==> src/rtl/plab4_net_router_output_ctrl_tp_pkg.sv <==
// Shared plab4-net router ctrl definitions: port indices and small
// arbitration/encoding helpers used by the output ctrl and the input ctrls.
package plab4_net_router_output_ctrl_tp_pkg;

  localparam int unsigned PREV = 0;
  localparam int unsigned TERM = 1;
  localparam int unsigned NEXT = 2;

  localparam int unsigned NUM_PORTS = 3;

  typedef logic [NUM_PORTS-1:0] port_vec_t;
  typedef logic [1:0]           port_sel_t;

  // Round-robin pick: first requester at or after the one-hot prio
  // position, scanning prev -> term -> next cyclically.
  function automatic port_vec_t rr_pick(input port_vec_t reqs, input port_vec_t prio);
    port_vec_t pick;
    logic      found;
    logic [1:0] idx;
    pick  = '0;
    found = 1'b0;
    for (int s = 0; s < NUM_PORTS; s++) begin
      for (int k = 0; k < NUM_PORTS; k++) begin
        idx = 2'((s + k) % NUM_PORTS);
        if (prio[s] && !found && reqs[idx]) begin
          pick[idx] = 1'b1;
          found     = 1'b1;
        end
      end
    end
    return pick;
  endfunction

  function automatic port_sel_t onehot_to_sel(input port_vec_t grants);
    if (grants[NEXT]) return port_sel_t'(NEXT);
    if (grants[TERM]) return port_sel_t'(TERM);
    return port_sel_t'(PREV);
  endfunction

endpackage

==> src/rtl/plab4_net_rr_arb3.sv <==
// Three-way round-robin arbiter with a grant enable; grants are combinational
// from reqs, and the priority pointer advances past each winner.
module plab4_net_rr_arb3
  import plab4_net_router_output_ctrl_tp_pkg::*;
(
  input  logic       clk,
  input  logic       reset,
  input  logic       en,
  input  logic [2:0] reqs,
  output logic [2:0] grants
);

  port_vec_t prio;

  // NOTE: every signal assigned in always_comb gets a default first so no
  // path leaves it unassigned and no latch is inferred.
  always_comb begin
    grants = '0;
    if (en) grants = rr_pick(reqs, prio);
  end

  // NOTE: sequential state is updated with non-blocking assignments only,
  // so every flop samples the pre-edge values regardless of block order.
  always_ff @(posedge clk or negedge reset) begin
    if (!reset) begin
      prio <= 3'b001;
    end else if (|grants) begin
      prio <= {grants[1:0], grants[2]};
    end
  end

endmodule

==> src/rtl/plab4_net_router_output_ctrl_tp.sv <==
// Router output ctrl with time-partitioned scheduling: two security domains
// alternate fixed slots, each ending in dead cycles; traffic never shifts slots.
module plab4_net_router_output_ctrl_tp
  import plab4_net_router_output_ctrl_tp_pkg::*;
#(
  parameter int p_slot_cycles = 4,
  parameter int p_dead_cycles = 1
) (
  input  logic       clk,
  input  logic       reset,
  input  logic [2:0] reqs,
  output logic [2:0] grants,
  output logic [1:0] sel,
  output logic       out_val,
  input  logic       out_rdy,
  output logic       domain0,
  output logic       domain1
);

  localparam int CW = $clog2(p_slot_cycles);
  localparam logic [CW-1:0] LAST_CNT   = CW'(p_slot_cycles - 1);
  localparam logic [CW-1:0] DEAD_START = CW'(p_slot_cycles - p_dead_cycles);

  logic [CW-1:0] cnt;
  logic          cur_dom;
  logic          dead;
  logic          grant_en;

  // Slot timing depends only on the clock, never on grants.
  always_ff @(posedge clk or negedge reset) begin
    if (!reset) begin
      cnt     <= '0;
      cur_dom <= 1'b0;
    end else if (cnt == LAST_CNT) begin
      cnt     <= '0;
      cur_dom <= ~cur_dom;
    end else begin
      cnt     <= cnt + CW'(1);
    end
  end

  assign dead = (cnt >= DEAD_START);

  // NOTE: reset also gates the combinational outputs so they drop the moment
  // reset falls, not at the next clock edge.
  assign grant_en = out_rdy & ~dead & reset;
  assign domain0  = reset & ~cur_dom & ~dead;
  assign domain1  = reset &  cur_dom & ~dead;

  plab4_net_rr_arb3 u_arb (
    .clk    (clk),
    .reset  (reset),
    .en     (grant_en),
    .reqs   (reqs),
    .grants (grants)
  );

  assign sel     = onehot_to_sel(grants);
  assign out_val = |grants;

endmodule
==> config.mk <==
export PLATFORM = ihp-sg13g2
export DESIGN_NAME = plab4_net_router_output_ctrl_tp
export DESIGN_NICKNAME = d
export VERILOG_FILES = /design/src/rtl/plab4_net_router_output_ctrl_tp_pkg.sv /design/src/rtl/plab4_net_rr_arb3.sv /design/src/rtl/plab4_net_router_output_ctrl_tp.sv
export SDC_FILE = /design/constraint.sdc
export NUM_CORES = 1
export LEC_CHECK = 0
export ABC_AREA = 0
export BUFFER_PORTS_ARGS = -buffer_cell sg13g2_buf_2
export CAP_MARGIN = 20
export CELL_PAD_IN_SITES_DETAIL_PLACEMENT = 1
export CELL_PAD_IN_SITES_GLOBAL_PLACEMENT = 1
export CORE_AREA = 18 18 81 84
export DETAILED_ROUTE_END_ITERATION = 7
export DIE_AREA = 0 0 99 102
export PLACE_DENSITY = 0.46
export SLEW_MARGIN = 20
export SYNTH_ARGS = -nofsm -noshare
export SYNTH_HDL_FRONTEND = slang
export SYNTH_SLANG_ARGS = --single-unit
==> constraint.sdc <==
create_clock -name clk -period 2 [get_ports clk]
set_clock_uncertainty 0.05 [all_clocks]
set_input_delay 0.3 -clock clk [delete_from_list [all_inputs] [get_ports clk]]
set_output_delay 0.3 -clock clk [all_outputs]
set_load 0.01 [all_outputs]
==> metrics, run 1 <==
total die area 0.0101 mm²; final WL 1370 µm; CTS Buffer Depth 2; number of global-route vias before repair 379; sequential share of the synthesized area 0.443; Req. time, crit path 1.65 ns; fin area 802 µm²; crit end category output port; post-DP HPWL 1150 µm; core area 0.00401 mm²; CP max FO 6; Final #Nets 65; n_taps 0; row count 17; share of the synthesized area in the top cell type 0.443; final core occ 0.200; final hold vios 0; post-route setup TNS 0 ns; clk root buf buf_2; CP Launch Type primary input; H-tree depth 1; post-CTS sizing 0; Synth Register Bits 6; area leader, netlist dfrbpq_1; cts bufs inserted 3; Leakage 196 nW; clock group share of total power 0.249; drt via density 6.05; initial antenna violation count 0; Max-slew headroom 0.921; Antenna Cells 0; syn_nets 48; RD Place Congestion 0.436; iteration count of the initial detailed-routing pass 4; Yosys Warn Count 1; synth cell count leaders dfrbpq_1, a21o_1, nand2b_1; status finished, final reports clean; Slew @ Worst Pin 0.198 ns; Non-Filler Instances 57; Initial DRC Count 21; syn avg cell area 15.8 µm²; RSZ-0062 raised after global routing no; Post-synth top flop dfrbpq_1; library cells used by synthesis 19; Worst EP arrival 0.92 ns; power share of the combinational group 0.058; Reg power frac 0.693; Horiz. Die Dim 99 µm; Max Cap Viol 0; Setup CP Type primary input to output port; Hold-fix buffers, CTS 0; switching power 0.0346 mW; Top-Level Pins 14; f_max 787 MHz; Post-CTS Setup Repair Bufs 0; CTS tree done; initial core utilization 0.166; Peak VDD IR 0.00190 V; Worst-Skew Late Latency 0.14 ns; WL per Instance 24.1 µm; HP Class flip-flop to flip-flop; GRT overflow 0; Die Y 102 µm; vias 345; max-fanout violation count 0; internal power 0.192 mW; share of layout cells above drive strength 1 0.368; Remaining DRCs 0; Slew Viols, Final 0; antenna viol nets, final 0; Final setup viols 0; PortBufs 13; Sink Count 6; Tmin final 1.27 ns; Clock transition at path regs 0.04 ns; Area Growth Syn to Fin 20.8%; pwr/cell area 283 mW/mm²; crit share post-route 0.635; gr usage total 0.0220; mapped cell area 664 µm²; first-pass GRT wire length 2370 µm; sw frac 0.152; Synth Instances 42; Post-Place Cells 54; pin count of the biggest net entering global routing 9; synth top area cells dfrbpq_1, a21o_1, nand2b_1; Placed Area 775 µm²; most frequent cell after synthesis dfrbpq_1
==> sequential cells by signal, indices dropped and copies added, names as in the netlist <==
signal	cells
u_arb.prio	3
cnt	2
cur_dom	1
==> critical path, cell delays in order <==
cell and delay, ns:
buf_2 0.09, nor2_2 0.04, a221oi_1 0.20, nor2_2 0.11
nand2b_1 0.09, buf_2 0.09
==> routing by layer <==
metal | vias up | share of wire | wire length (µm) | GRT usage
Metal5 | - | 0 | 0 | 0
Metal3 | 3 | 0.43 | 590 | 0.0334
Metal1 | 181 | - | - | -
Metal2 | 161 | 0.55 | 762 | 0.0569
Metal4 | 0 | 0.016 | 22 | 0
==> placed cells by master, fill, tap and decap left out <==
cell      instances
buf_2            16
dfrbpq_1          6
a21o_1            5
nand2b_1          4
inv_1             3
nand4_1           3
o21ai_1           3
nor2_2            2
nor2_1            2
and3_1            2
nand3_1           2
or3_2             1
nand2_2           1
a21oi_2           1
a221oi_1          1
nand2_1           1
xor2_1            1
xnor2_1           1
a21oi_1           1
buf_1             1
==> stage by stage <==
| stage | hold slack, ns | total power [mW] | worst slack [ns] |
|---|---|---|---|
| 2_1_floorplan | 0.208 | 0.163 | 0.924 |
| 3_3_place_gp | 0.220 | 0.172 | 0.745 |
| 3_5_place_dp | 0.224 | 0.172 | 0.722 |
| 4_1_cts | 0.236 | 0.229 | 0.715 |
| 5_1_grt | 0.255 | 0.238 | 0.628 |
| 6_report | 0.230 | 0.227 | 0.730 |
==> power groups by stage <==
| stage | Combinational [mW] | Sequential (mW) | Clock, mW |
|---|---|---|---|
| 2_1_floorplan | 0.00360 | 0.159 | 0 |
| 3_3_place_gp | 0.0134 | 0.159 | 0 |
| 3_5_place_dp | 0.0133 | 0.159 | 0 |
| 4_1_cts | 0.0134 | 0.157 | 0.0587 |
| 5_1_grt | 0.0149 | 0.157 | 0.0665 |
| 6_report | 0.0131 | 0.157 | 0.0565 |
==> path summary, 6_finish.rpt <==
check	start	endpoint	slack (ns)	cells after the start
worst max-delay path	reqs[0]	out_val	0.73	6
worst min-delay path	cnt[0]	cnt[0]	0.23	1
worst max register to register	u_arb.prio[0]	u_arb.prio[2]	1.14	4
worst min register to register	cnt[0]	cnt[0]	0.23	1
max in group asynchronous	reset	cnt[0]	1.35	2
min in group asynchronous	reset	u_arb.prio[2]	0.53	2
==> cell families (layout without fill, tap and decap cells) <==
logic type,Yosys count,count (layout),share of synthesized area
AOI/OAI and AO/OA,11,11,0.194
xor gates and xnor gates,2,2,0.0437
buffers and inverters,5,20,0.0464
DFF,6,6,0.443
and+or+nand+nor,18,18,0.273
==> layout make-up <==
| type | count | area [µm²] |
|---|---|---|
| multi-input combinational | 31 | 339 |
| timing repair buffer | 14 | 125 |
| inverter | 3 | 16.3 |
| sequential | 6 | 294 |
| clock buffer | 3 | 27.2 |
| fill | 317 | 3210 |
(Power assumes the default switching activity.)
==> run 2: changes to the inputs <==
- clock period: 2 -> 1.2 ns (I/O delays scaled with it)
==> metrics, run 2 (synthesis results as in run 1) <==
status finished, final reports clean (unchanged); Area Growth Syn to Fin 22.1% (was 20.8%); Max-slew headroom 0.921 (about the same); Slew Viols, Final 0 (unchanged); Placed Area 775 µm² (unchanged); Final #Nets 66 (was 65); iteration count of the initial detailed-routing pass 4 (unchanged); initial core utilization 0.166 (unchanged); Setup CP Type flip-flop to output port (was primary input to output port); Biggest register u_arb.prio (unchanged); cts bufs inserted 3 (unchanged); Req. time, crit path 0.97 ns (was 1.65 ns); n_taps 0 (unchanged); pwr/cell area 466 mW/mm² (was 283 mW/mm²); antenna viol nets, final 0 (unchanged); max-fanout violation count 0 (unchanged); CP max FO 7 (was 6); Worst-Skew Late Latency 0.14 ns (about the same); largest registers u_arb.prio x3, cnt x2, cur_dom x1 (unchanged); Tmin final 1.11 ns; total die area 0.0101 mm² (unchanged); Slew @ Worst Pin 0.199 ns (was 0.198 ns); fill count 318 (was 317); crit end category output port (unchanged); CTS Buffer Depth 2 (unchanged); Horiz. Die Dim 99 µm (unchanged); Setup WS post-layout 0.0868 ns (was 0.730 ns); Max Cap Viol 0 (unchanged); Place WS 0.175 ns (was 0.722 ns); commonest non-fill, non-tap cell in the layout buf_2 (unchanged); final hold vios 0 (unchanged); Leakage 196 nW (about the same); Top-Level Pins 14 (unchanged); H-tree depth 1 (unchanged); Sink Count 6 (unchanged); worst reg2reg setup slack 0.33 ns (was 1.14 ns); post-DP HPWL 1190 µm (was 1150 µm); GRT overflow 0 (unchanged); share of layout cells above drive strength 1 0.379 (was 0.368); initial antenna violation count 0 (unchanged); first-pass GRT wire length 2390 µm (was 2370 µm); Die Y 102 µm (unchanged); clk root buf buf_2 (unchanged); RD Place Congestion 0.436 (unchanged); row count 17 (unchanged); drt via density 5.81 (was 6.05); final WL 1450 µm (was 1370 µm); Initial DRC Count 33 (was 21); vias 337 (was 345); Worst EP arrival 0.88 ns (was 0.92 ns); Final setup viols 0 (unchanged); pin count of the biggest net entering global routing 9 (unchanged); CP Launch Type flip-flop (was primary input); Antenna Cells 0 (unchanged); PortBufs 13 (unchanged); WL per Instance 25.1 µm (was 24.1 µm); Hold-fix buffers, CTS 0 (unchanged); Clock transition at path regs 0.04 ns (about the same); Remaining DRCs 0 (unchanged); most frequent cells in the layout buf_2, a21o_1, dfrbpq_1 (was buf_2, dfrbpq_1, a21o_1); CTS tree done (unchanged); gr usage total 0.0220 (unchanged); f_max 898 MHz; fin area 811 µm² (was 802 µm²); Peak VDD IR 0.00137 V (was 0.00190 V); crit share post-route 0.928; max reg flops 3 (unchanged); core area 0.00401 mm² (unchanged); HP Class primary input to async pin (was flip-flop to flip-flop); number of global-route vias before repair 380 (was 379)
[run 2: changes by cell type in the layout (fill, tap and decap cells not counted)]
cell      change
buf_1         +1
dfrbpq_1      -1
dfrbpq_2      +1
[run 2: repair_timing]
action / 4_1_cts / 5_1_grt
setup buffers: 0 / 1
gates resized for setup: 0 / 1
endpoints found under the setup margin: 0 / 1
[run 2: worst max-delay path, stage by stage (launching register included)]
cell	delay (ns)
dfrbpq_1	0.20
nand2_2	0.09
nand4_1	0.16
nor2_2	0.12
nand2b_1	0.09
buf_2	0.09
[run 2: final timing paths]
path | startpoint | cells after the start | to
max | cnt[0] | 5 | out_val
min | reset | 1 | cur_dom
max reg2reg | cnt[0] | 5 | u_arb.prio[1]
min reg2reg | cnt[0] | 1 | cnt[0]
max in group asynchronous | reset | 2 | cnt[0]
min in group clk | cnt[0] | 1 | cnt[0]
[run 2: stage by stage]
step | utilization | cells | TNS [ns] | hold WS (ns) | power, mW
6_report | 0.202 | 58 | 0 | 0.209 | 0.378
5_1_grt | 0.202 | 58 | -0.00291 | 0.214 | 0.392
4_1_cts | 0.200 | 57 | 0 | 0.208 | 0.380
3_5_place_dp | 0.193 | 54 | 0 | 0.223 | 0.287
3_3_place_gp | 0.193 | 54 | 0 | 0.218 | 0.287
2_1_floorplan | - | 42 | 0 | 0.208 | 0.271
[run 2: cell type report]
type | count | area, µm² | area share
repair buffers | 15 | 132 | 0.163
multi-input cells | 31 | 339 | 0.418
inverters | 3 | 16.3 | 0.0201
flip-flops and latches | 6 | 296 | 0.365
clock buffers | 3 | 27.2 | 0.0336
[run 2: routing by layer]
layer | wire length [µm] | track usage | vias to the layer above | part of all wire
Metal1 | - | - | 183 | -
Metal5 | 0 | 0 | - | 0
Metal4 | 0 | 0 | 0 | 0
Metal2 | 812 | 0.0545 | 154 | 0.56
Metal3 | 641 | 0.0353 | 0 | 0.44
[run 2: report_power, final]
group / switching, mW / internal, mW / total [mW]
logic: 0.0132 / 0.00932 / 0.0225
clock network: 0.0435 / 0.0490 / 0.0927
registers: 0 / 0.262 / 0.262
==> run 3: changes to the inputs <==
- MAX_ROUTING_LAYER: not set -> Metal4
==> metrics, run 3 (synthesis results as in run 1) <==
crit share post-route 0.927 (was 0.928); RD Place Congestion 0.533 (was 0.436); Top-Level Pins 14 (unchanged); HP Class primary input to async pin (unchanged); final hold vios 0 (unchanged); Initial DRC Count 24 (was 33); total die area 0.0101 mm² (unchanged); H-tree depth 1 (unchanged); Clock transition at path regs 0.04 ns (about the same); Worst-Skew Late Latency 0.14 ns (about the same); antenna viol nets, final 0 (unchanged); Metal4 usage 0 (unchanged); CTS tree done (unchanged); share of layout cells above drive strength 1 0.379 (unchanged); layer with the highest usage Metal2 (unchanged); gr usage total 0.0304 (was 0.0220); Slew Viols, Final 0 (unchanged); Horiz. Die Dim 99 µm (unchanged); fin area 811 µm² (unchanged); Biggest register u_arb.prio (unchanged); Tmin final 1.11 ns (about the same); Setup CP Type flip-flop to output port (unchanged); Sink Count 6 (unchanged); Die Y 102 µm (unchanged); hold_ws 0.211 ns (was 0.209 ns); Max Cap Viol 0 (unchanged); n_taps 0 (unchanged); fill count 318 (unchanged); Final #Nets 66 (unchanged); number of global-route vias before repair 379 (was 380); drt via density 5.81 (unchanged); pwr/cell area 466 mW/mm² (about the same); final core occ 0.202 (unchanged); CTS Buffer Depth 2 (unchanged); Req. time, crit path 0.97 ns (about the same); Remaining DRCs 0 (unchanged); GRT Metal2 Usage 0.0545 (unchanged); first-pass GRT wire length 2410 µm (was 2390 µm); max-fanout violation count 0 (unchanged); pin count of the biggest net entering global routing 9 (unchanged); Antenna Cells 0 (unchanged); GRT overflow 0 (unchanged); iteration count of the initial detailed-routing pass 4 (unchanged); largest registers u_arb.prio x3, cnt x2, cur_dom x1 (unchanged); most frequent cells in the layout buf_2, a21o_1, dfrbpq_1 (unchanged); Leakage 196 nW (unchanged); Max-slew headroom 0.921 (unchanged); Area Growth Syn to Fin 22.1% (unchanged); Slew @ Worst Pin 0.199 ns (unchanged); final WL 1460 µm (was 1450 µm); Peak VDD IR 0.00137 V (about the same); initial core utilization 0.166 (unchanged); commonest non-fill, non-tap cell in the layout buf_2 (unchanged); clk root buf buf_2 (unchanged); WL per Instance 25.1 µm (about the same); cts bufs inserted 3 (unchanged); f_max 899 MHz (was 898 MHz); PortBufs 13 (unchanged); CP Launch Type flip-flop (unchanged); Metal3 GRT Util 0.0353 (unchanged); CP max FO 7 (unchanged); crit end category output port (unchanged); initial antenna violation count 0 (unchanged); vias 337 (unchanged); Worst EP arrival 0.88 ns (about the same); status finished, final reports clean (unchanged); Final setup viols 0 (unchanged); post-DP HPWL 1190 µm (unchanged); Placed Area 775 µm² (unchanged); post-route setup TNS 0 ns (unchanged); max reg flops 3 (unchanged); core area 0.00401 mm² (unchanged); row count 17 (unchanged)
run 3: cell counts in the layout (fill, tap and decap cells not counted):
No cell type changed its count.
run 3: power breakdown:
group | switching, mW | internal (mW)
clock | 0.0435 | 0.0490
sequential | 0 | 0.262
combinational | 0.0133 | 0.00932
run 3: layout make-up:
class / count / area [µm²] / area share
repair buffers: 15 / 132 / 0.163
flip-flops and latches: 6 / 296 / 0.365
clock buffers: 3 / 27.2 / 0.0336
multi-input cells: 31 / 339 / 0.418
inverters: 3 / 16.3 / 0.0201
run 3: what timing repair did:
action | in CTS | in global routing
hold buffers | 0 | 0
setup buffers | 0 | 1
resized for setup | 0 | 1
setup endpoints to repair | 0 | 1
endpoints found under the hold margin | 0 | 0
run 3: worst max-delay path: stages, from the launching register on:
cell      delay, ns
dfrbpq_1       0.20
nand2_2        0.09
nand4_1        0.16
nor2_2         0.12
nand2b_1       0.09
buf_2          0.09
run 3: final timing paths:
check / start / endpoint / slack [ns] / depth (start not counted)
worst max-delay path: cnt[0] / out_val / 0.09 / 5
worst min-delay path: reset / cur_dom / 0.21 / 1
worst max register to register: cnt[0] / u_arb.prio[1] / 0.33 / 5
worst min register to register: cnt[0] / cnt[0] / 0.23 / 1
max in group asynchronous: reset / cnt[0] / 0.69 / 2
min in group clk: cnt[0] / cnt[0] / 0.23 / 1
run 3: metal layers:
layer	vias up	routed length, µm
Metal5	-	0
Metal4	0	0
Metal3	0	643
Metal2	154	812
Metal1	183	-
run 3: per-stage QoR:
| stage | std cells | worst slack [ns] | total power, mW |
|---|---|---|---|
| 6_report | 58 | 0.0878 | 0.378 |
| 5_1_grt | 58 | -0.00291 | 0.392 |
| 4_1_cts | 57 | 0.0436 | 0.380 |
| 3_5_place_dp | 54 | 0.175 | 0.287 |
| 3_3_place_gp | 54 | 0.170 | 0.287 |
| 2_1_floorplan | 42 | 0.331 | 0.271 |
